This run uses the ASAP7 PDK with modified .lib files. The gates' delay, capacitance and power values were changed, so the results differ from those of the original ASAP7. The other PDK files (.lef, .gds, wire RC) are unchanged.

$ cat src/rtl/branch_sequencer.sv
// ---------------------------------------------------------------------------
// branch_sequencer
//
// Control sequencer for the conditional-branch path of the CPU. Steps through
// T3..T6 of a branch instruction, driving the register-file / bus control
// strobes for each step. The branch condition is evaluated against the bus
// value during T3 and captured in the CON flag (con_q), which then gates
// the PC write in T6. A start/busy/done handshake talks to the main control
// unit, and two saturating counters keep branch statistics.
//
// Optional feature (compile-time macro BRANCH_SKIP_EN):
//   defined   - a not-taken branch jumps straight from T3 to DONE.
//   undefined - every branch walks T4..T6; a not-taken branch only suppresses
//               z_low_out and pc_in in T6.
//
// Parameters:
//   DATA_WIDTH   width of bus_mux_out
//   COUNT_WIDTH  width of branch_count / taken_count
//
// Ports:
//   clk           system clock, rising edge
//   reset         asynchronous active-low reset
//   start         run request from main control, honoured only in IDLE
//   ir_cond       IR condition field C2[1:0]
//   bus_mux_out   bus value (Ra contents during T3)
//   busy          high in every state except IDLE
//   done          one-cycle pulse in DONE
//   gra, r_out, con_in               T3 strobes
//   pc_out, y_in                     T4 strobes
//   c_sign_out, alu_add, z_in        T5 strobes
//   z_low_out, pc_in                 T6 strobes, gated by con_q
//   con_q         latched CON flag
//   branch_count  branches evaluated (saturating)
//   taken_count   branches taken (saturating)
// ---------------------------------------------------------------------------
module branch_sequencer #(
    parameter int DATA_WIDTH  = 32,
    parameter int COUNT_WIDTH = 16
) (
    input  logic                   clk,
    input  logic                   reset,
    input  logic                   start,
    input  logic [1:0]             ir_cond,
    input  logic [DATA_WIDTH-1:0]  bus_mux_out,
    output logic                   busy,
    output logic                   done,
    output logic                   gra,
    output logic                   r_out,
    output logic                   con_in,
    output logic                   pc_out,
    output logic                   y_in,
    output logic                   c_sign_out,
    output logic                   alu_add,
    output logic                   z_in,
    output logic                   z_low_out,
    output logic                   pc_in,
    output logic                   con_q,
    output logic [COUNT_WIDTH-1:0] branch_count,
    output logic [COUNT_WIDTH-1:0] taken_count
);

    typedef enum logic [2:0] {
        S_IDLE,
        S_T3,
        S_T4,
        S_T5,
        S_T6,
        S_DONE
    } state_t;

    state_t state_reg;
    state_t state_next;

    logic   cond_eval;
    logic   con_reg;
    logic   t3_exit;
    logic   inc_en [2];

    // ------------------------------------------------------------------
    // Branch condition, evaluated combinationally from the bus value.
    // Only meaningful in T3; the result is captured on the T3 exit edge.
    // ------------------------------------------------------------------
    always_comb begin
        cond_eval = 1'b0;
        case (ir_cond)
            2'b00:   cond_eval = (bus_mux_out == '0);
            2'b01:   cond_eval = (bus_mux_out != '0);
            2'b10:   cond_eval = ~bus_mux_out[DATA_WIDTH-1];
            default: cond_eval =  bus_mux_out[DATA_WIDTH-1];
        endcase
    end

    // Every cycle spent in T3 ends with a transition out of it.
    assign t3_exit = (state_reg == S_T3);

    // ------------------------------------------------------------------
    // State register
    // ------------------------------------------------------------------
    always_ff @(posedge clk or negedge reset) begin
        if (!reset) begin
            state_reg <= S_IDLE;
        end else begin
            state_reg <= state_next;
        end
    end

    // ------------------------------------------------------------------
    // Next-state logic
    // ------------------------------------------------------------------
    always_comb begin
        state_next = state_reg;
        case (state_reg)
            S_IDLE: begin
                if (start) begin
                    state_next = S_T3;
                end
            end
            S_T3: begin
`ifdef BRANCH_SKIP_EN
                // Not-taken branches have nothing useful to do in T4..T6.
                state_next = cond_eval ? S_T4 : S_DONE;
`else
                state_next = S_T4;
`endif
            end
            S_T4:    state_next = S_T5;
            S_T5:    state_next = S_T6;
            S_T6:    state_next = S_DONE;
            S_DONE:  state_next = S_IDLE;
            default: state_next = S_IDLE;
        endcase
    end

    // ------------------------------------------------------------------
    // Moore output decode. Because state_reg clears asynchronously, every
    // strobe drops the moment reset is asserted.
    // ------------------------------------------------------------------
    always_comb begin
        busy       = 1'b0;
        done       = 1'b0;
        gra        = 1'b0;
        r_out      = 1'b0;
        con_in     = 1'b0;
        pc_out     = 1'b0;
        y_in       = 1'b0;
        c_sign_out = 1'b0;
        alu_add    = 1'b0;
        z_in       = 1'b0;
        z_low_out  = 1'b0;
        pc_in      = 1'b0;
        case (state_reg)
            S_IDLE: begin
            end
            S_T3: begin
                busy   = 1'b1;
                gra    = 1'b1;
                r_out  = 1'b1;
                con_in = 1'b1;
            end
            S_T4: begin
                busy   = 1'b1;
                pc_out = 1'b1;
                y_in   = 1'b1;
            end
            S_T5: begin
                busy       = 1'b1;
                c_sign_out = 1'b1;
                alu_add    = 1'b1;
                z_in       = 1'b1;
            end
            S_T6: begin
                // The PC is only rewritten when the branch is taken.
                busy      = 1'b1;
                z_low_out = con_reg;
                pc_in     = con_reg;
            end
            S_DONE: begin
                busy = 1'b1;
                done = 1'b1;
            end
            default: begin
            end
        endcase
    end

    // ------------------------------------------------------------------
    // CON flag: loaded only when leaving T3, held between branches.
    // ------------------------------------------------------------------
    always_ff @(posedge clk or negedge reset) begin
        if (!reset) begin
            con_reg <= 1'b0;
        end else if (t3_exit) begin
            con_reg <= cond_eval;
        end
    end

    assign con_q = con_reg;

    // ------------------------------------------------------------------
    // Statistics counters. Index 0 counts every evaluated branch, index 1
    // counts the taken ones. Both stick at all-ones instead of wrapping.
    // ------------------------------------------------------------------
    assign inc_en[0] = t3_exit;
    assign inc_en[1] = t3_exit & cond_eval;

    for (genvar gi = 0; gi < 2; gi++) begin : gen_cnt
        logic [COUNT_WIDTH-1:0] cnt_reg;

        always_ff @(posedge clk or negedge reset) begin
            if (!reset) begin
                cnt_reg <= '0;
            end else if (inc_en[gi] && (cnt_reg != '1)) begin
                cnt_reg <= cnt_reg + COUNT_WIDTH'(1);
            end
        end
    end

    assign branch_count = gen_cnt[0].cnt_reg;
    assign taken_count  = gen_cnt[1].cnt_reg;

endmodule

$ cat config.mk
export PLATFORM = asap7
export DESIGN_NAME = branch_sequencer
export DESIGN_NICKNAME = d
export VERILOG_FILES = /design/src/rtl/branch_sequencer.sv
export SDC_FILE = /design/constraint.sdc
export NUM_CORES = 1
export LEC_CHECK = 0
export ABC_AREA = 1
export BUFFER_PORTS_ARGS = -buffer_cell BUFx2_ASAP7_75t_R
export CAP_MARGIN = 20
export CORE_ASPECT_RATIO = 0.7
export CORE_UTILIZATION = 55
export CORNER = WC
export DETAILED_ROUTE_END_ITERATION = 10
export PLACE_DENSITY_LB_ADDON = 0.3
export SETUP_SLACK_MARGIN = 30.0
export SLEW_MARGIN = 20
export SYNTH_ARGS = -nofsm -noshare
export SYNTH_HDL_FRONTEND = slang
export SYNTH_SLANG_ARGS = --single-unit
export WC_NLDM_LIB_FILES = /design/modified/asap7sc7p5t_AO_RVT_SS_nldm_211120.lib /design/modified/asap7sc7p5t_INVBUF_RVT_SS_nldm_220122.lib /design/modified/asap7sc7p5t_OA_RVT_SS_nldm_211120.lib /design/modified/asap7sc7p5t_SIMPLE_RVT_SS_nldm_211120.lib /design/modified/asap7sc7p5t_SEQ_RVT_SS_nldm_220123.lib
$ cat constraint.sdc
# times in ps, capacitances in fF
create_clock -name clk -period 400 [get_ports clk]
set_input_delay 0 -clock clk [delete_from_list [all_inputs] [get_ports clk]]
set_output_delay 0 -clock clk [all_outputs]
set_load 2 [all_outputs]
$ cat asap7_excerpts/config.mk
# Some lines of asap7/config.mk
# A value set with ?= is a default, which the design's own settings replace.
export DONT_USE_CELLS          = *x1p*_ASAP7* *xp*_ASAP7*
export DONT_USE_CELLS          += SDF* ICG*
export IO_PLACER_H             ?= M4
export IO_PLACER_V             ?= M5
export PLACE_DENSITY ?= 0.60
export MIN_ROUTING_LAYER       ?= M2
export MIN_CLK_ROUTING_LAYER   ?= M4
export MAX_ROUTING_LAYER       ?= M7
$ cat asap7_excerpts/tech.lef
# Some lines of asap7/lef/asap7_tech_1x_201209.lef
LAYER M2
  TYPE ROUTING ;
  DIRECTION HORIZONTAL ;
  WIDTH 0.018 ;
  PITCH 0.045 0.036 ;
END M2
LAYER M3
  TYPE ROUTING ;
  DIRECTION VERTICAL ;
  PITCH 0.036 ;
  WIDTH 0.018 ;
END M3
LAYER M4
  TYPE ROUTING ;
  DIRECTION HORIZONTAL ;
  PITCH 0.048 ;
  WIDTH 0.024 ;
END M4
LAYER M5
  TYPE ROUTING ;
  DIRECTION VERTICAL ;
  PITCH 0.048 ;
  WIDTH 0.024 ;
END M5
LAYER M6
  TYPE ROUTING ;
  DIRECTION HORIZONTAL ;
  PITCH 0.064 ;
  WIDTH 0.032 ;
END M6
LAYER M7
  TYPE ROUTING ;
  DIRECTION VERTICAL ;
  PITCH 0.064 ;
  WIDTH 0.032 ;
  TYPE ROUTING ;
  DIRECTION VERTICAL ;
END M7
# Some lines of asap7/lef/asap7sc7p5t_28_R_1x_220121a.lef
SITE asap7sc7p5t
  CLASS CORE ;
  SIZE 0.054 BY 0.270 ;
END asap7sc7p5t
$ cat asap7_excerpts/setRC.tcl
# Some lines of asap7/setRC.tcl
# Resistance in kohm and capacitance in fF, per um of wire. Final timing uses extracted values instead.
set_layer_rc -layer M2 -resistance 4.62311E-02 -capacitance 1.84542E-01
set_layer_rc -layer M3 -resistance 3.63251E-02 -capacitance 1.53955E-01
set_layer_rc -layer M4 -resistance 2.03083E-02 -capacitance 1.89434E-01
set_layer_rc -layer M5 -resistance 1.93005E-02 -capacitance 1.71593E-01
set_layer_rc -layer M6 -resistance 1.18619E-02 -capacitance 1.76146E-01
set_layer_rc -layer M7 -resistance 1.25311E-02 -capacitance 1.47030E-01
set_wire_rc -signal -resistance 3.23151E-02 -capacitance 1.73323E-01
set_wire_rc -clock -resistance 5.13971E-02 -capacitance 1.44549E-01
$ cat asap7_excerpts/modified/cells.lib
/* modified .lib: these are not the original PDK's values */
/* Excerpt of the modified library that the flow read. Cells: for some kinds of gate, the type with
   the most instances after synthesis (run 1). It also covers part of the worst setup path after
   synthesis (run 1). Some of that path's arcs have their delay table, with only the index points
   near the path's slews and loads. Further tables are examples, with their first few index points
   only. All files have the units and conditions of the first. Other cells, attributes and tables
   are omitted. */
/* /design/modified/asap7sc7p5t_AO_RVT_SS_nldm_211120.lib (modified) */
library (asap7sc7p5t_AO_RVT_SS_nldm_211120) {
  delay_model : table_lookup;
  capacitive_load_unit (1,ff);
  leakage_power_unit : "1pW";
  time_unit : "1ps";
  voltage_unit : "1V";
  nom_voltage : 0.63;
  lu_table_template (delay_template_7x7_x1) {
    variable_1 : input_net_transition;
    variable_2 : total_output_net_capacitance;
  }
  cell (AOI211x1_ASAP7_75t_R) {
    area : 0.17496;
    leakage_power () {
      value : 1134.73;
    }
    pin (Y) {
      direction : output;
      function : "(!A1 * !B * !C) + (!A2 * !B * !C)";
      max_capacitance : 46.08;
      timing () {
        related_pin : "A1";
        timing_sense : negative_unate;
        timing_type : combinational;
        cell_rise (delay_template_7x7_x1) {
          index_1 ("5, 10");
          index_2 ("0.72, 1.44, 2.88");
          values ( \
            "17.2832, 23.3176, 35.3357", \
            "18.5081, 24.5473, 36.5739" \
          );
        }
      }
    }
    pin (A1) {
      direction : input;
      capacitance : 0.654229;
      rise_capacitance : 0.651995;
      fall_capacitance : 0.654229;
    }
    pin (A2) {
      direction : input;
      capacitance : 0.724861;
      rise_capacitance : 0.71669;
      fall_capacitance : 0.724861;
    }
    pin (B) {
      direction : input;
      capacitance : 0.7053;
      rise_capacitance : 0.697789;
      fall_capacitance : 0.7053;
    }
    pin (C) {
      direction : input;
      capacitance : 0.777792;
      rise_capacitance : 0.777792;
      fall_capacitance : 0.77534;
    }
  }
}
/* /design/modified/asap7sc7p5t_INVBUF_RVT_SS_nldm_220122.lib (modified) */
library (asap7sc7p5t_INVBUF_RVT_SS_nldm_211120) {
  lu_table_template (delay_template_7x7_x1) {
    variable_1 : input_net_transition;
    variable_2 : total_output_net_capacitance;
  }
  cell (BUFx2_ASAP7_75t_R) {
    area : 0.0729;
    leakage_power () {
      value : 1263.55;
    }
    pin (Y) {
      direction : output;
      function : "A";
      max_capacitance : 92.16;
    }
    pin (A) {
      direction : input;
      capacitance : 0.38494;
      rise_capacitance : 0.38494;
      fall_capacitance : 0.384845;
    }
  }
  cell (BUFx6f_ASAP7_75t_R) {
    area : 0.1458;
    pin (Y) {
      direction : output;
      function : "A";
      max_capacitance : 184.32;
      timing () {
        related_pin : "A";
        timing_sense : positive_unate;
        timing_type : combinational;
        cell_rise (delay_template_7x7_x1) {
          index_1 ("20, 40, 80");
          index_2 ("5.76, 11.52");
          values ( \
            "26.8619, 32.8591", \
            "32.7704, 38.8541", \
            "41.301, 47.471" \
          );
        }
      }
    }
    pin (A) {
      direction : input;
      capacitance : 0.850622;
      rise_capacitance : 0.850622;
      fall_capacitance : 0.849695;
    }
  }
  cell (INVx1_ASAP7_75t_R) {
    area : 0.04374;
    leakage_power () {
      value : 318.221;
    }
    pin (Y) {
      direction : output;
      function : "!A";
      max_capacitance : 46.08;
    }
    pin (A) {
      direction : input;
      capacitance : 0.682944;
      rise_capacitance : 0.682944;
      fall_capacitance : 0.682172;
    }
  }
  cell (INVx3_ASAP7_75t_R) {
    area : 0.0729;
    pin (Y) {
      direction : output;
      function : "!A";
      max_capacitance : 92.16;
      timing () {
        related_pin : "A";
        timing_sense : negative_unate;
        timing_type : combinational;
        cell_fall (delay_template_7x7_x1) {
          index_1 ("10, 20, 40, 80");
          index_2 ("5.76, 11.52, 23.04");
          values ( \
            "14.7439, 23.6246, 41.2674", \
            "18.3485, 27.2059, 44.8162", \
            "24.9139, 34.5238, 52.248", \
            "34.213, 47.4355, 66.982" \
          );
        }
      }
    }
    pin (A) {
      direction : input;
      capacitance : 1.93776;
      rise_capacitance : 1.93776;
      fall_capacitance : 1.93496;
    }
  }
}
/* /design/modified/asap7sc7p5t_OA_RVT_SS_nldm_211120.lib (modified) */
library (asap7sc7p5t_OA_RVT_SS_nldm_211120) {
  lu_table_template (delay_template_7x7_x1) {
    variable_1 : input_net_transition;
    variable_2 : total_output_net_capacitance;
  }
  cell (OAI21x1_ASAP7_75t_R) {
    area : 0.11664;
    leakage_power () {
      value : 1584.64;
    }
    pin (Y) {
      direction : output;
      function : "(!A1 * !A2) + (!B)";
      max_capacitance : 46.08;
      timing () {
        related_pin : "A2";
        timing_sense : negative_unate;
        timing_type : combinational;
        cell_rise (delay_template_7x7_x1) {
          index_1 ("10, 20, 40, 80");
          index_2 ("1.44, 2.88");
          values ( \
            "16.1666, 23.2516", \
            "18.1397, 25.1939", \
            "21.7672, 29.1617", \
            "27.065, 35.8316" \
          );
        }
      }
    }
    pin (A1) {
      direction : input;
      capacitance : 1.1105;
      rise_capacitance : 1.1105;
      fall_capacitance : 1.09996;
    }
    pin (A2) {
      direction : input;
      capacitance : 0.944316;
      rise_capacitance : 0.944316;
      fall_capacitance : 0.942299;
    }
    pin (B) {
      direction : input;
      capacitance : 1.26096;
      rise_capacitance : 1.25997;
      fall_capacitance : 1.26096;
    }
  }
}
/* /design/modified/asap7sc7p5t_SIMPLE_RVT_SS_nldm_211120.lib (modified) */
library (asap7sc7p5t_SIMPLE_RVT_SS_nldm_211120) {
  lu_table_template (delay_template_7x7_x1) {
    variable_1 : input_net_transition;
    variable_2 : total_output_net_capacitance;
  }
  power_lut_template (power_template_7x7_x1) {
    variable_1 : input_transition_time;
    variable_2 : total_output_net_capacitance;
  }
  cell (AND2x2_ASAP7_75t_R) {
    area : 0.08748;
    leakage_power () {
      value : 1603.51;
    }
    pin (Y) {
      direction : output;
      function : "(A * B)";
      max_capacitance : 92.16;
      timing () {
        related_pin : "A";
        timing_sense : positive_unate;
        timing_type : combinational;
        cell_rise (delay_template_7x7_x1) {
          index_1 ("5, 10, 20");
          index_2 ("1.44, 2.88");
          values ( \
            "28.8982, 34.6926", \
            "30.3545, 36.146", \
            "33.0297, 38.8032" \
          );
        }
      }
    }
    pin (A) {
      direction : input;
      capacitance : 0.52357;
      rise_capacitance : 0.52357;
      fall_capacitance : 0.51147;
    }
    pin (B) {
      direction : input;
      capacitance : 0.573754;
      rise_capacitance : 0.573169;
      fall_capacitance : 0.573754;
    }
  }
  cell (NAND2x1_ASAP7_75t_R) {
    area : 0.08748;
    leakage_power () {
      value : 826.119;
    }
    pin (Y) {
      direction : output;
      function : "(!A) + (!B)";
      max_capacitance : 46.08;
      internal_power () {
        related_pin : "B";
        rise_power (power_template_7x7_x1) {
          index_1 ("5, 10, 20");
          index_2 ("0.72, 1.44");
          values ( \
            "0.108384, 0.111774", \
            "0.103932, 0.108177", \
            "0.100476, 0.102766" \
          );
        }
      }
    }
    pin (A) {
      direction : input;
      capacitance : 0.924899;
      rise_capacitance : 0.924899;
      fall_capacitance : 0.89242;
    }
    pin (B) {
      direction : input;
      capacitance : 0.924444;
      rise_capacitance : 0.924352;
      fall_capacitance : 0.924444;
    }
  }
  cell (NAND2x2_ASAP7_75t_R) {
    area : 0.1458;
    pin (Y) {
      direction : output;
      function : "(!A) + (!B)";
      max_capacitance : 92.16;
      timing () {
        related_pin : "A";
        timing_sense : negative_unate;
        timing_type : combinational;
        cell_rise (delay_template_7x7_x1) {
          index_1 ("5, 10, 20");
          index_2 ("1.44, 2.88, 5.76");
          values ( \
            "9.88601, 13.0289, 19.2243", \
            "10.9397, 14.1311, 20.3504", \
            "13.3038, 16.4626, 22.6626" \
          );
        }
      }
    }
    pin (A) {
      direction : input;
      capacitance : 1.79122;
      rise_capacitance : 1.79122;
      fall_capacitance : 1.73033;
    }
    pin (B) {
      direction : input;
      capacitance : 1.91095;
      rise_capacitance : 1.91095;
      fall_capacitance : 1.90864;
    }
  }
  cell (NAND3x2_ASAP7_75t_R) {
    area : 0.2916;
    pin (Y) {
      direction : output;
      function : "(!A) + (!B) + (!C)";
      max_capacitance : 92.16;
      timing () {
        related_pin : "C";
        timing_sense : negative_unate;
        timing_type : combinational;
        cell_rise (delay_template_7x7_x1) {
          index_1 ("20, 40, 80");
          index_2 ("5.76, 11.52, 23.04");
          values ( \
            "26.7647, 39.2543, 63.838", \
            "31.6813, 44.156, 68.4895", \
            "41.6216, 54.2231, 78.6661" \
          );
        }
      }
    }
    pin (A) {
      direction : input;
      capacitance : 2.46724;
      rise_capacitance : 2.46419;
      fall_capacitance : 2.46724;
    }
    pin (B) {
      direction : input;
      capacitance : 2.40927;
      rise_capacitance : 2.40927;
      fall_capacitance : 2.32231;
    }
    pin (C) {
      direction : input;
      capacitance : 2.20627;
      rise_capacitance : 2.20627;
      fall_capacitance : 2.10353;
    }
  }
  cell (NOR2x1_ASAP7_75t_R) {
    area : 0.08748;
    leakage_power () {
      value : 622.164;
    }
    pin (Y) {
      direction : output;
      function : "(!A * !B)";
      max_capacitance : 46.08;
    }
    pin (A) {
      direction : input;
      capacitance : 0.883793;
      rise_capacitance : 0.858306;
      fall_capacitance : 0.883793;
    }
    pin (B) {
      direction : input;
      capacitance : 0.898315;
      rise_capacitance : 0.898315;
      fall_capacitance : 0.896695;
    }
  }
  cell (NOR2x2_ASAP7_75t_R) {
    area : 0.1458;
    pin (Y) {
      direction : output;
      function : "(!A * !B)";
      max_capacitance : 92.16;
      timing () {
        related_pin : "B";
        timing_sense : negative_unate;
        timing_type : combinational;
        cell_rise (delay_template_7x7_x1) {
          index_1 ("10, 20, 40");
          index_2 ("2.88, 5.76");
          values ( \
            "19.1423, 28.7638", \
            "22.1247, 31.7431", \
            "27.8891, 38.2592" \
          );
        }
      }
    }
    pin (A) {
      direction : input;
      capacitance : 1.70152;
      rise_capacitance : 1.65303;
      fall_capacitance : 1.70152;
    }
    pin (B) {
      direction : input;
      capacitance : 1.81159;
      rise_capacitance : 1.81159;
      fall_capacitance : 1.80922;
    }
  }
  cell (OR3x1_ASAP7_75t_R) {
    area : 0.08748;
    leakage_power () {
      value : 769.114;
    }
    pin (Y) {
      direction : output;
      function : "(A) + (B) + (C)";
      max_capacitance : 46.08;
      timing () {
        related_pin : "A";
        timing_sense : positive_unate;
        timing_type : combinational;
        cell_rise (delay_template_7x7_x1) {
          index_1 ("5, 10, 20");
          index_2 ("0.72, 1.44");
          values ( \
            "16.3632, 20.5085", \
            "17.8466, 22.0124", \
            "20.8049, 24.9486" \
          );
        }
      }
    }
    pin (A) {
      direction : input;
      capacitance : 0.466802;
      rise_capacitance : 0.466802;
      fall_capacitance : 0.466173;
    }
    pin (B) {
      direction : input;
      capacitance : 0.434268;
      rise_capacitance : 0.428663;
      fall_capacitance : 0.434268;
    }
    pin (C) {
      direction : input;
      capacitance : 0.43471;
      rise_capacitance : 0.427116;
      fall_capacitance : 0.43471;
    }
  }
  cell (TIEHIx1_ASAP7_75t_R) {
    area : 0.04374;
    leakage_power () {
      value : 0.835105;
    }
    pin (H) {
      direction : output;
      function : "1";
    }
  }
  cell (XOR2x2_ASAP7_75t_R) {
    area : 0.16038;
    leakage_power () {
      value : 2501.56;
    }
    pin (Y) {
      direction : output;
      function : "(A * !B) + (!A * B)";
      max_capacitance : 92.16;
      timing () {
        related_pin : "A";
        timing_sense : positive_unate;
        timing_type : combinational;
        when : "!B";
        cell_rise (delay_template_7x7_x1) {
          index_1 ("5, 10");
          index_2 ("1.44, 2.88");
          values ( \
            "35.9602, 42.6069", \
            "37.5459, 44.1783" \
          );
        }
      }
      internal_power () {
        related_pin : "B";
        when : "!A";
        rise_power (power_template_7x7_x1) {
          index_1 ("5, 10");
          index_2 ("1.44, 2.88, 5.76");
          values ( \
            "0.175321, 0.180684, 0.186711", \
            "0.174245, 0.179392, 0.185468" \
          );
        }
      }
    }
    pin (A) {
      direction : input;
      capacitance : 0.686277;
      rise_capacitance : 0.634641;
      fall_capacitance : 0.686277;
    }
    pin (B) {
      direction : input;
      capacitance : 0.729936;
      rise_capacitance : 0.729936;
      fall_capacitance : 0.723453;
    }
  }
}
/* /design/modified/asap7sc7p5t_SEQ_RVT_SS_nldm_220123.lib (modified) */
library (asap7sc7p5t_SEQ_RVT_SS_nldm_220123) {
  lu_table_template (delay_template_7x7) {
    variable_1 : input_net_transition;
    variable_2 : total_output_net_capacitance;
  }
  power_lut_template (passive_power_template_7x1) {
    variable_1 : input_transition_time;
  }
  cell (DFFASRHQNx1_ASAP7_75t_R) {
    area : 0.37908;
    leakage_power () {
      value : 2843.12;
    }
    pin (QN) {
      direction : output;
      function : "IQN";
      max_capacitance : 46.08;
      timing () {
        related_pin : "CLK";
        timing_sense : non_unate;
        timing_type : rising_edge;
        cell_fall (delay_template_7x7) {
          index_1 ("5, 10");
          index_2 ("2.88, 5.76, 11.52");
          values ( \
            "77.9205, 93.333, 117.833", \
            "79.3125, 94.7145, 119.241" \
          );
        }
      }
    }
    pin (CLK) {
      direction : input;
      capacitance : 0.373225;
      rise_capacitance : 0.373225;
      fall_capacitance : 0.372721;
      internal_power () {
        when : "(!D * !RESETN * !SETN * !QN)";
        rise_power (passive_power_template_7x1) {
          index_1 ("5, 10");
          values ( \
            "0.169814, 0.168557" \
          );
        }
      }
    }
    pin (D) {
      direction : input;
      capacitance : 0.453917;
      rise_capacitance : 0.453917;
      fall_capacitance : 0.448656;
    }
    pin (RESETN) {
      direction : input;
      capacitance : 0.605461;
      rise_capacitance : 0.605461;
      fall_capacitance : 0.602917;
    }
    pin (SETN) {
      direction : input;
      capacitance : 0.882713;
      rise_capacitance : 0.882713;
      fall_capacitance : 0.882274;
    }
    ff (IQN,IQNN) {
      clear : "!SETN";
      clocked_on : "CLK";
      next_state : "!D";
      preset : "!RESETN";
    }
  }
}
(results with the modified .lib)
Word-level counts from Yosys, hierarchy flattened
Cells that the tools add are included.
{"block": "op_classes", "reduce_logical": 7, "add_sub_neg": 2, "n_eq_ne": 10, "n_mux": 9, "n_bitwise": 2}
{"op": "adder 16 x 1 -> 16 bit, second input constant", "count": 2}
{"op": "zero test 32 bit", "count": 1}
{"op": "!= test 16 bit, second input constant", "count": 2}
{"op": "nonzero test 32 bit", "count": 1}
{"op": "case mux 3 bit (5 select lines)", "count": 1}
{"op": "== test 3 x 2 -> 1 bit, second input constant", "count": 2}
{"op": "== test 3 bit, second input constant", "count": 2}
{"op": "2-to-1 mux 1 bit", "count": 6}
{"op": "OR reduction 5 bit", "count": 1}
{"op": "== test 3 x 1 -> 1 bit, second input constant", "count": 1}
{"op": "zero test 3 bit", "count": 1}
{"op": "2-to-1 mux 3 bit", "count": 1}
{"op": "case mux 1 bit (3 select lines)", "count": 1}
{"op": "== test 2 x 1 -> 1 bit, second input constant", "count": 1}
{"op": "== test 2 bit, second input constant", "count": 1}
{"op": "logical AND 1 bit", "count": 2}
{"op": "zero test 2 bit", "count": 1}
{"op": "!= test 2 bit, second input constant", "count": 1}
{"op": "AND 1 bit", "count": 1}
{"op": "NOT 1 bit", "count": 1}
{"block": "word_totals", "wordCells": 34, "ff_bits": 36}

Depth between registers and ports, before layout
Gate-level depths: netlist (run 1).
{"block": "logic_depth", "word_depth": 4, "mapped_depth": 11}

Worst setup path after synthesis (run 1)
OpenSTA, ideal clock, no wires.
{"block": "synth_path", "path_kind": "reg-to-reg", "from": "reg gen_cnt[1].cnt_reg[0], in the netlist taken_count[0]", "to": "reg gen_cnt[1].cnt_reg[13], in the netlist taken_count[13]", "synth_period_minus_slack_ps": 352.7, "setup_ps": 24.8, "arrival_time_ps": 327.9, "setup_slack_ps": 47.3, "path_stages_with_launch": 11, "cell_sequence": "DFFASRHQNx1 NOR2x2 NAND3x2 NOR2x2 NAND3x1 OAI21x1 INVx3 NAND3x2 BUFx6f NAND2x1 NAND2x2"}
{"block": "synth_via", "elab_chain_cells": 2}
{"element": "from (decl)", "line_no": "207", "rtl": "logic [COUNT_WIDTH-1:0] cnt_reg;"}
{"element": "from (signal assigned)", "line_no": "213", "rtl": "cnt_reg <= cnt_reg + COUNT_WIDTH'(1);"}
{"element": "branches (longest 2 deep; another with adder 16 x 1 -> 16 bit)"}
Several ways; the timed one is not identified.
A chain may end at the register's enable or synchronous reset.

Worst setup path after layout (run 1)
{"block": "layout_path", "from": "reg gen_cnt[1].cnt_reg[3], in the netlist taken_count[3]", "to": "reg gen_cnt[1].cnt_reg[1], in the netlist taken_count[1]"}
{"block": "layout_via", "elab_chain_cells": 2}
{"element": "!= test 16 bit", "line_no": "212", "rtl": "end else if (inc_en[gi] && (cnt_reg != '1)) begin"}
{"element": "logical AND 1 bit", "line_no": "212"}
Every way passes these cells.

Cells and area after synthesis (run 1), for the excerpt's cell types
{"lib_cell": "NAND2x1", "count": 79, "total_area_um2": 6.911}
{"lib_cell": "INVx1", "count": 48, "total_area_um2": 2.100}
{"lib_cell": "DFFASRHQNx1", "count": 36, "total_area_um2": 13.647}
{"lib_cell": "NOR2x1", "count": 27, "total_area_um2": 2.362}
{"lib_cell": "XOR2x2", "count": 21, "total_area_um2": 3.368}
{"lib_cell": "OAI21x1", "count": 18, "total_area_um2": 2.100}
{"lib_cell": "NAND2x2", "count": 13, "total_area_um2": 1.895}
{"lib_cell": "BUFx2", "count": 8, "total_area_um2": 0.583}
{"lib_cell": "NOR2x2", "count": 6, "total_area_um2": 0.875}
{"lib_cell": "NAND3x2", "count": 4, "total_area_um2": 1.166}
{"lib_cell": "OR3x1", "count": 4, "total_area_um2": 0.350}
{"lib_cell": "BUFx6f", "count": 3, "total_area_um2": 0.437}
{"lib_cell": "AND2x2", "count": 3, "total_area_um2": 0.262}
{"lib_cell": "AOI211x1", "count": 1, "total_area_um2": 0.175}
{"lib_cell": "INVx3", "count": 1, "total_area_um2": 0.073}
{"lib_cell": "TIEHIx1", "count": 1, "total_area_um2": 0.044}
{"lib_cell": "types not in the excerpt (13)", "count": 53, "total_area_um2": 6.692}
{"lib_cell": "all cells", "count": 326, "total_area_um2": 43.040}

Worst setup path after synthesis (run 1), arc by arc
OpenSTA, ideal clock, no wires.
{"block": "synth_launch", "path_kind": "reg-to-reg", "launch_clk_at_ps": 0.0}
{"lib_cell": "DFFASRHQNx1", "pins": "CLK to QN", "edge_in_out": "rise to fall", "in_slew_ps": 0.0, "fanout": 4, "output_load_fF": 4.20, "cell_delay_ps": 83.6}
{"lib_cell": "NOR2x2", "pins": "A to Y", "edge_in_out": "fall to rise", "in_slew_ps": 54.3, "fanout": 4, "output_load_fF": 4.95, "cell_delay_ps": 38.4}
{"lib_cell": "NAND3x2", "pins": "A to Y", "edge_in_out": "rise to fall", "in_slew_ps": 50.4, "fanout": 4, "output_load_fF": 4.07, "cell_delay_ps": 18.5}
{"lib_cell": "NOR2x2", "pins": "B to Y", "edge_in_out": "fall to rise", "in_slew_ps": 23.0, "fanout": 5, "output_load_fF": 4.86, "cell_delay_ps": 29.7}
{"lib_cell": "NAND3x1", "pins": "A to Y", "edge_in_out": "rise to fall", "in_slew_ps": 44.0, "fanout": 3, "output_load_fF": 2.14, "cell_delay_ps": 17.9}
{"lib_cell": "OAI21x1", "pins": "A2 to Y", "edge_in_out": "fall to rise", "in_slew_ps": 22.3, "fanout": 1, "output_load_fF": 1.94, "cell_delay_ps": 21.0}
{"lib_cell": "INVx3", "pins": "A to Y", "edge_in_out": "rise to fall", "in_slew_ps": 31.3, "fanout": 7, "output_load_fF": 8.34, "cell_delay_ps": 26.2}
{"lib_cell": "NAND3x2", "pins": "C to Y", "edge_in_out": "fall to rise", "in_slew_ps": 31.7, "fanout": 7, "output_load_fF": 6.40, "cell_delay_ps": 31.0}
{"lib_cell": "BUFx6f", "pins": "A to Y", "edge_in_out": "rise to rise", "in_slew_ps": 44.1, "fanout": 10, "output_load_fF": 9.26, "cell_delay_ps": 37.4}
{"lib_cell": "NAND2x1", "pins": "B to Y", "edge_in_out": "rise to fall", "in_slew_ps": 25.8, "fanout": 1, "output_load_fF": 1.73, "cell_delay_ps": 13.4}
{"lib_cell": "NAND2x2", "pins": "A to Y", "edge_in_out": "fall to rise", "in_slew_ps": 18.4, "fanout": 1, "output_load_fF": 0.45, "cell_delay_ps": 10.8}
{"block": "synth_capture", "arrival_time_ps": 327.9, "required_time_ps": 375.2, "setup_slack_ps": 47.3}

(results with the modified .lib)
==> flow_summary.json, run 1 <==
{
  "synth_async_sr_flop_share_pct": 100,
  "slew_viol_final": 0,
  "fin_total_pwr_uw": 308,
  "dpl_cell_area_um2": 51.3,
  "p_seq_share_pct": 24.2,
  "setup-violations-final": 0,
  "crit_start": "taken_count[3]$_DFFE_PN0P_",
  "finalCritPeriodShare_pct": 90.1,
  "start_util_pct": 56.1,
  "port_buffers": 81,
  "synth_ff_type": "DFFASRHQNx1",
  "utilization_pct": 69.2,
  "design_area_um2": 53.1,
  "crit_path_max_incr_delay_ps": 88,
  "hold_viol_final": 0,
  "drc": 0,
  "cpMostUsedCell": "NAND3x2",
  "n_antenna_cell": 0,
  "clkTransAtPathRegs_ps": 46,
  "routed_via_density": 5.68,
  "grt_setup_unrepaired": "yes",
  "netlist_instances": 326,
  "status": "completed",
  "wirelength_um": 746,
  "grtUsageTotal_pct": 8.06,
  "ys_ff_latch": 36,
  "drv_cap": 0,
  "grt_overflow": 0,
  "hold_start": "ir_cond[1]",
  "netlist_area_um2": 43.0,
  "period_needed_ps": 360,
  "grt_max_degree": 25,
  "synth_cell_type_count": 29,
  "area_growth_pct": 23.4,
  "p_leak_nw": 399,
  "crit_type": "reg2reg",
  "skew_ps": 7.14,
  "cts_buffers": 5,
  "dr_total_vias": 2866,
  "grt_pass1_wl_um": 1260,
  "setup_tns_ps": 0,
  "grt_pass1_vias": 2816,
  "die_width_um": 12.6,
  "yosysSeqAreaShare_pct": 31.7,
  "worstPathRequired_ps": 442,
  "cts_max_level": 2,
  "synth.avg_cell_area_um2": 0.132,
  "slew_headroom_pct": 59.8,
  "core_area_um2": 76.8,
  "cellPowerDensity_nw_per_um2": 5800,
  "hp-class": "in2reg",
  "clkLatencyLatePin_ps": 65,
  "crit_path_start_kind": "flop",
  "worst_path_max_delay_cell": "DFFASRHQNx1",
  "rr_worst_depth": 9,
  "first_pass_iters": 3,
  "worstHoldEndpoint": "taken_count[3]$_DFFE_PN0P_",
  "seq_area_um2": 13.6,
  "multiInputGateArea_um2": 25.2,
  "r2r_setup_slack_ps": 40,
  "gp_congestion": 0.533,
  "die_y_um": 9.40,
  "hold_depth": 6,
  "num_rows": 27,
  "yosys_warnings": 1,
  "worstPathCellList": "NOR2x1 -> NAND3x2 -> NOR2x2 -> NAND3x1 -> OAI21x1 -> INVx3 -> NAND3x2 -> NAND2x1 -> NAND2x2",
  "cts_resized": 0,
  "end_kind": "flop",
  "fmax_mhz": 2780,
  "cts_tree": "done",
  "io_pins": 82,
  "clkPwrFrac_pct": 16.0,
  "reg2reg_to": "taken_count[1]$_DFFE_PN0P_",
  "ant_nets": 0,
  "tightest_slew_ps": 129,
  "cp.arrival_ps": 402,
  "ir_drop_mv": 5.00,
  "p_sw_uw": 147,
  "avgRoutedWirePerCell_um": 1.48,
  "ctsLongestPathBuffers": 2,
  "dp_hpwl_um": 603,
  "p_sw_share_pct": 47.8,
  "drive_gt1_share_pct": 37.0,
  "worstPathMaxFanout": 16,
  "cts_sinks": 36,
  "p_comb_share_pct": 59.8,
  "drtIter0Drc": 30,
  "fin_nets": 487,
  "reg2reg_from": "taken_count[3]$_DFFE_PN0P_",
  "internal_power_uw": 160,
  "die_area_um2": 118,
  "clockRootBuffer": "BUFx2",
  "fillers": 422
}
## cell usage after synthesis (all sizes together), types with 2 or more instances
library cell	count	area (µm²)
NOR2	33	3.24
INV	60	2.81
NAND3	31	5.50
NOR3	2	0.321
DFFASRHQN	36	13.6
OAI21	18	2.10
XOR2	21	3.37
AND2	4	0.408
BUF	14	1.31
OR4	3	0.306
NAND2	92	8.81
OR3	4	0.350
## cell families after synthesis
kind of cell,count (synthesis),share of synthesized area (%)
simple gates,170,44.2
buf+inv,74,9.59
flops,36,31.7
compound gates,24,6.61
xor+xnor,21,7.83
other cells,1,0.102
## stage by stage
step / cells / setup slack (ps) / hold slack [ps]
2_1_floorplan: 361 / 47.3 / -21.2
3_3_place_gp: 486 / 46.8 / 56.2
3_5_place_dp: 486 / 42.4 / 57.9
4_1_cts: 502 / 37.5 / 12.6
5_1_grt: 505 / 27.7 / 14.0
6_report: 505 / 39.8 / 12.9
## worst max-delay path by stage
stage	endpoint
after floorplan	taken_count[13]$_DFFE_PN0P_
after global placement	taken_count[10]$_DFFE_PN0P_
after detailed placement	taken_count[13]$_DFFE_PN0P_
after CTS	taken_count[13]$_DFFE_PN0P_
after global routing	taken_count[1]$_DFFE_PN0P_
final	taken_count[1]$_DFFE_PN0P_
## cell usage in the layout, fill, tap and decap left out
master / netlist / layout
OR2x2: 1 / 1
NOR2x1: 27 / 27
TIEHIx1: 1 / 36
AOI22x1: 1 / 1
INVx2: 11 / 12
OA211x2: 1 / 1
BUFx12f: 0 / 1
OA21x2: 1 / 1
NOR2x2: 6 / 6
DFFASRHQNx1: 36 / 36
AOI211x1: 1 / 1
AO21x1: 1 / 1
INVx3: 1 / 1
NOR3x1: 2 / 2
AOI21x1: 1 / 1
AND2x2: 3 / 3
OAI21x1: 18 / 18
OR4x1: 3 / 3
BUFx2: 8 / 95
NAND2x1: 79 / 79
XOR2x2: 21 / 21
NAND3x1: 27 / 27
AND2x4: 1 / 1
OR3x1: 4 / 4
BUFx6f: 3 / 7
INVx1: 48 / 48
NAND3x2: 4 / 4
NAND2x2: 13 / 13
## repair_timing
action	in CTS	in global routing
hold buffers	8	0
endpoints found under the hold margin	38	0
setup buffers	0	3
setup endpoints to repair	0	14
## layout make-up
cell class | count | area share [%]
clock buffer | 7 | 1.32
clock inverter | 1 | 0.110
inverter | 60 | 5.30
multi-input combinational | 215 | 47.5
sequential | 36 | 25.7
tap | 54 | 2.97
tie | 36 | 2.97
timing repair buffer | 96 | 14.1
## worst max-delay path: cells and delay by family, from the launching register on
family / cells / cell delay (ps)
AND/OR/NAND/NOR: 7 / 203
buffers and inverters: 1 / 18
flip-flops: 1 / 88
AO/OA/AOI/OAI: 1 / 22
## power by group through the flow
stage	Combinational (mW)	Clock (mW)	Sequential (mW)
after floorplan	0.139	0	0.0758
after global placement	0.172	0	0.0772
after detailed placement	0.174	0	0.0779
after CTS	0.175	0.0502	0.0764
after global routing	0.194	0.0522	0.0756
final	0.184	0.0493	0.0747
## per-layer routing
metal | wire, µm | GRT usage [%] | share of wire [%] | vias to the layer above
M7 | 0 | 0 | 0 | -
M6 | 0 | 0 | 0 | 0
M5 | 26 | 2.32 | 3.5 | 0
M4 | 106 | 4.50 | 14 | 27
M3 | 317 | 14.1 | 42 | 166
M2 | 296 | 18.8 | 40 | 1493
M1 | - | - | - | 1180
Power figures use the tool's default switching activity.
==> run 2: changes to the inputs <==
--- a/config.mk
+++ b/config.mk
@@ -12,6 +12,7 @@
 export CORE_UTILIZATION = 55
 export CORNER = WC
 export DETAILED_ROUTE_END_ITERATION = 10
+export GPL_TIMING_DRIVEN = 0
 export PLACE_DENSITY_LB_ADDON = 0.3
 export SETUP_SLACK_MARGIN = 30.0
 export SLEW_MARGIN = 20
(results with the modified .lib)
==> flow_summary.json, run 2 (synthesized netlist as in run 1, its figures left out) <==
{
  "wirelength_um": 755,
  "start_util_pct": 56.1,
  "end_kind": "flop",
  "clockRootBuffer": "BUFx2",
  "worstPathCellList": "NOR2x2 -> NAND3x2 -> NOR2x2 -> NAND3x1 -> OAI21x1 -> INVx3 -> NAND3x2 -> BUFx12f -> NAND2x1 -> NAND2x2",
  "fin_total_pwr_uw": 331,
  "cts_max_level": 2,
  "gr-max-usage-layer": "M2",
  "p_leak_nw": 427,
  "grt.m2_usage_pct": 17.9,
  "num_rows": 27,
  "first_pass_iters": 3,
  "drive_gt1_share_pct": 39.0,
  "grt_max_degree": 37,
  "holdWs_ps": 10.7,
  "ir_drop_mv": 4.23,
  "worstPathRequired_ps": 445,
  "cts_tree": "done",
  "drtIter0Drc": 28,
  "avgRoutedWirePerCell_um": 1.46,
  "drc": 0,
  "fillers": 389,
  "crit_start": "taken_count[1]$_DFFE_PN0P_",
  "status": "completed",
  "worstPathMaxFanout": 10,
  "crit_type": "reg2reg",
  "hp-class": "in2reg",
  "cellPowerDensity_nw_per_um2": 6070,
  "tightest_slew_ps": 196,
  "cp.arrival_ps": 404,
  "gr-usage-m3_pct": 15.6,
  "cts_buffers": 5,
  "port_buffers": 81,
  "gp_congestion": 0.556,
  "slew_viol_final": 0,
  "die_width_um": 12.6,
  "area_growth_pct": 26.9,
  "n_antenna_cell": 0,
  "reg2reg_to": "taken_count[8]$_DFFE_PN0P_",
  "final_common_cell": "BUFx2",
  "ant_nets": 0,
  "slew_headroom_pct": 38.9,
  "path_buf_inv": 2,
  "endpoint": "taken_count[8]$_DFFE_PN0P_",
  "die_area_um2": 118,
  "grtUsageTotal_pct": 8.19,
  "critPathTopFamily": "simple AND/OR/NAND/NOR gates",
  "cp_num_cells": 10,
  "setup-violations-final": 0,
  "fmax_mhz": 2790,
  "crit_path_max_incr_delay_ps": 93,
  "io_pins": 82,
  "die_y_um": 9.40,
  "clkTransAtPathRegs_ps": 48,
  "layout_common_cells": "BUFx2 (100), NAND2x1 (79), INVx1 (48), DFFASRHQNx1 (36), TIEHIx1 (36)",
  "setup_tns_ps": 0,
  "routed_via_density": 5.64,
  "grt_overflow": 0,
  "reg2reg_from": "taken_count[1]$_DFFE_PN0P_",
  "drv_cap": 0,
  "crit_path_start_kind": "flop",
  "r2r_setup_slack_ps": 41,
  "fin_nets": 500,
  "ctsLongestPathBuffers": 2,
  "hold_viol_final": 0,
  "grt_pass1_wl_um": 1280,
  "grt_setup_unrepaired": "yes",
  "finalCritPeriodShare_pct": 89.7,
  "grt_use_m4_pct": 4.37,
  "skew_ps": 6.35,
  "grt_pass1_vias": 2934,
  "dr_total_vias": 2923,
  "rr_worst_depth": 10,
  "core_area_um2": 76.8,
  "dp_hpwl_um": 616,
  "clkLatencyLatePin_ps": 68,
  "cts_sinks": 36,
  "worst_path_max_delay_cell": "DFFASRHQNx1",
  "period_needed_ps": 359
}
-- run 2: cell types whose count changed in the layout (fill, tap and decap cells not counted), sizes merged --
cell,previous run,this run
BUF,103,115
INV,61,62
-- run 2: area by class of cell --
| class | instances | area [µm²] | area share (%) |
|---|---|---|---|
| flip-flops and latches | 36 | 13.6 | 25.0 |
| tie cells | 36 | 1.57 | 2.88 |
| clock inverters | 2 | 0.131 | 0.240 |
| multi-input cells | 215 | 25.3 | 46.3 |
| well taps | 54 | 1.57 | 2.88 |
| plain buffers | 14 | 1.46 | 2.67 |
| inverters | 60 | 2.81 | 5.15 |
| clock buffers | 6 | 0.627 | 1.15 |
| repair buffers | 95 | 7.51 | 13.7 |
-- run 2: timing repair --
item	in CTS	in global routing
pin swaps	2	1
setup endpoints to repair	24	14
resized for setup	2	1
setup buffers	6	2
hold buffers	6	0
hold endpoints to repair	46	0
-- run 2: stage by stage --
| step | utilization [%] | setup slack [ps] | instance area (µm²) | cells |
|---|---|---|---|---|
| after detailed placement | 67.8 | 16.9 | 52.1 | 496 |
| final | 71.1 | 41.3 | 54.6 | 518 |
| after global routing | 71.1 | 29.7 | 54.6 | 518 |
| after floorplan | - | 47.3 | 44.6 | 361 |
| after global placement | 67.8 | 20.2 | 52.1 | 496 |
| after CTS | 70.7 | 31.4 | 54.3 | 516 |
-- run 2: worst min path at each step --
stage | depth (start not counted) | from | slack (ps) | end
after floorplan | 0 | reset | -21 | branch_count[0]$_DFFE_PN0P_
after global placement | 1 | reset | 55 | branch_count[10]$_DFFE_PN0P_
after detailed placement | 1 | reset | 57 | branch_count[8]$_DFFE_PN0P_
after CTS | 7 | bus_mux_out[31] | 10 | taken_count[3]$_DFFE_PN0P_
after global routing | 7 | bus_mux_out[31] | 9 | taken_count[0]$_DFFE_PN0P_
final | 7 | bus_mux_out[31] | 11 | taken_count[0]$_DFFE_PN0P_
-- run 2: layer usage --
layer	vias to the layer above	routed length [µm]
M1	1206	-
M2	1534	294
M3	153	345
M4	30	94
M5	0	21
M6	0	0
M7	-	0
-- run 2: report_power, final --
| group | internal, mW | leakage (nW) | switching, mW |
|---|---|---|---|
| Sequential | 0.0591 | 50.2 | 0.0149 |
| Combinational | 0.0959 | 369 | 0.111 |
| Clock | 0.0224 | 7.75 | 0.0273 |
| Total | 0.177 | 427 | 0.154 |
-- run 2: tightest hold or removal path: cells and delay by family --
kind | cells | cell delay (ps)
AND/OR/NAND/NOR | 5 | 66
buffers and inverters | 2 | 34
==> run 3: changes to the inputs <==
--- a/config.mk
+++ b/config.mk
@@ -8,7 +8,6 @@
 export ABC_AREA = 1
 export BUFFER_PORTS_ARGS = -buffer_cell BUFx2_ASAP7_75t_R
 export CAP_MARGIN = 20
-export CORE_ASPECT_RATIO = 0.7
 export CORE_UTILIZATION = 55
 export CORNER = WC
 export DETAILED_ROUTE_END_ITERATION = 10
==> constraint.sdc (replaced) <==
# times in ps, capacitances in fF
create_clock -name clk -period 400 [get_ports clk]
set_input_delay 0 -clock clk [delete_from_list [all_inputs] [get_ports clk]]
set_output_delay 0 -clock clk [all_outputs]
set_load 0.5 [all_outputs]
(results with the modified .lib)
==> flow_summary.json, run 3 (synthesized netlist as in run 1, its figures left out) <==
{
  "worstPathMaxFanout": 10,
  "crit_path_max_incr_delay_ps": 90,
  "final_common_cell": "BUFx2",
  "wirelength_um": 726,
  "drc": 0,
  "ant_nets": 0,
  "fin_nets": 501,
  "grt_overflow": 0,
  "dpl_cell_area_um2": 52.3,
  "area_growth_pct": 27.6,
  "clkLatencyLatePin_ps": 65,
  "utilization_pct": 72.2,
  "ir_drop_mv": 2.59,
  "grt_pass1_wl_um": 1260,
  "cp_num_cells": 10,
  "worst_path_max_delay_cell": "DFFASRHQNx1",
  "layout_common_cells": "BUFx2 (102), NAND2x1 (79), INVx1 (48), DFFASRHQNx1 (36), TIEHIx1 (36)",
  "worstPathCellList": "NOR2x2 -> NAND3x2 -> NOR2x2 -> NAND3x1 -> OAI21x1 -> INVx3 -> NAND3x2 -> BUFx12f -> NAND2x1 -> NAND2x2",
  "core_area_um2": 76.0,
  "routed_via_density": 5.45,
  "p_leak_nw": 426,
  "cts_max_level": 2,
  "dp_hpwl_um": 586,
  "clockRootBuffer": "BUFx2",
  "hp-class": "in2async",
  "fin_total_pwr_uw": 312,
  "dr_total_vias": 2885,
  "cp.arrival_ps": 393,
  "fmax_mhz": 2850,
  "die_area_um2": 118,
  "grtUsageTotal_pct": 7.92,
  "start_util_pct": 56.6,
  "drive_gt1_share_pct": 39.1,
  "p_seq_share_pct": 23.4,
  "reg2reg_to": "taken_count[8]$_DFFE_PN0P_",
  "port_buffers": 81,
  "grt_max_degree": 26,
  "slew_headroom_pct": 55.5,
  "design_area_um2": 54.9,
  "crit_type": "reg2reg",
  "crit_path_start_kind": "flop",
  "hold_viol_final": 1,
  "r2r_setup_slack_ps": 49,
  "io_pins": 82,
  "grt_setup_unrepaired": "no",
  "avgRoutedWirePerCell_um": 1.37,
  "p_sw_uw": 136,
  "clkPwrFrac_pct": 13.4,
  "violations": "hold timing",
  "cts_buffers": 5,
  "cts_tree": "done",
  "p_sw_share_pct": 43.6,
  "p_comb_share_pct": 63.2,
  "multiInputGateArea_um2": 25.3,
  "fillers": 432,
  "path_buf_inv": 2,
  "end_kind": "flop",
  "drtIter0Drc": 54,
  "cts_sinks": 36,
  "setup_tns_ps": 0,
  "worstPathRequired_ps": 442,
  "skew_ps": 7.23,
  "num_rows": 32,
  "cellPowerDensity_nw_per_um2": 5690,
  "ctsLongestPathBuffers": 2,
  "internal_power_uw": 176,
  "holdWs_ps": -2.15,
  "gp_congestion": 0.572,
  "period_needed_ps": 351,
  "critPathTopFamily": "simple AND/OR/NAND/NOR gates",
  "tightest_slew_ps": 142,
  "first_pass_iters": 2,
  "grt_pass1_vias": 2866,
  "crit_start": "taken_count[1]$_DFFE_PN0P_",
  "drv_cap": 0,
  "clkTransAtPathRegs_ps": 44,
  "slew_viol_final": 0,
  "setup-violations-final": 0,
  "endpoint": "taken_count[8]$_DFFE_PN0P_",
  "seq_area_um2": 13.6,
  "status": "finished, violations left",
  "die_width_um": 10.8,
  "rr_worst_depth": 10,
  "reg2reg_from": "taken_count[1]$_DFFE_PN0P_",
  "n_antenna_cell": 0,
  "die_y_um": 10.8,
  "finalCritPeriodShare_pct": 87.8
}
run 3: cell count changes in the layout (fill, tap and decap cells not counted):
cell,delta
BUFx2,+2
BUFx12f,-1
BUFx4f,+1
BUFx6f,+1
INVx2,-1
INVx3,-1
run 3: power by group through the flow:
stage	Combinational, mW	Sequential, mW	Clock [mW]
2_1_floorplan	0.127	0.0758	0
3_3_place_gp	0.166	0.0769	0
3_5_place_dp	0.168	0.0771	0
4_1_cts	0.186	0.0739	0.0427
5_1_grt	0.208	0.0740	0.0451
6_report	0.197	0.0732	0.0418
run 3: worst reg2reg max path, delay by kind of cell (launching register included):
family	cells	stage delay [ps]
AO/OA/AOI/OAI	1	23
AND/OR/NAND/NOR	7	158
buffers and inverters	2	60
flip-flops	1	90
run 3: how the worst min path moves through the flow:
stage	to	slack [ps]	cells after the start
after floorplan	branch_count[0]$_DFFE_PN0P_	-21	0
after global placement	branch_count[7]$_DFFE_PN0P_	56	1
after detailed placement	branch_count[7]$_DFFE_PN0P_	57	1
after CTS	con_q$_DFFE_PN0P_	0.2	3
after global routing	branch_count[14]$_DFFE_PN0P_	0.4	3
final	con_q$_DFFE_PN0P_	-2	3
run 3: metal layers:
metal	wire [µm]	GRT usage (%)
M2	267	17.1
M3	354	15.6
M4	82	3.84
M5	23	2.29
M6	0	0
M7	0	0
run 3: metrics by stage:
step	worst slack [ps]	cells
global placement	19.3	506
floorplan	47.8	361
global route	37.2	529
CTS	33.5	524
finish	48.9	529
detailed placement	16.8	506
run 3: area by class of cell:
| type | instances | share of cell area [%] |
|---|---|---|
| multi-input cells | 215 | 46.0 |
| clock buffers | 8 | 1.14 |
| tie cells | 36 | 2.87 |
| inverters | 60 | 5.12 |
| plain buffers | 14 | 2.65 |
| flip-flops and latches | 36 | 24.8 |
| well taps | 64 | 3.40 |
| repair buffers | 96 | 13.9 |
run 3: timing repair:
action / 4_1_cts / 5_1_grt
hold buffers: 5 / 1
pin swaps: 1 / 2
setup buffers: 5 / 4
gates resized for setup: 2 / 1
endpoints found under the setup margin: 20 / 19
endpoints found under the hold margin: 45 / 1
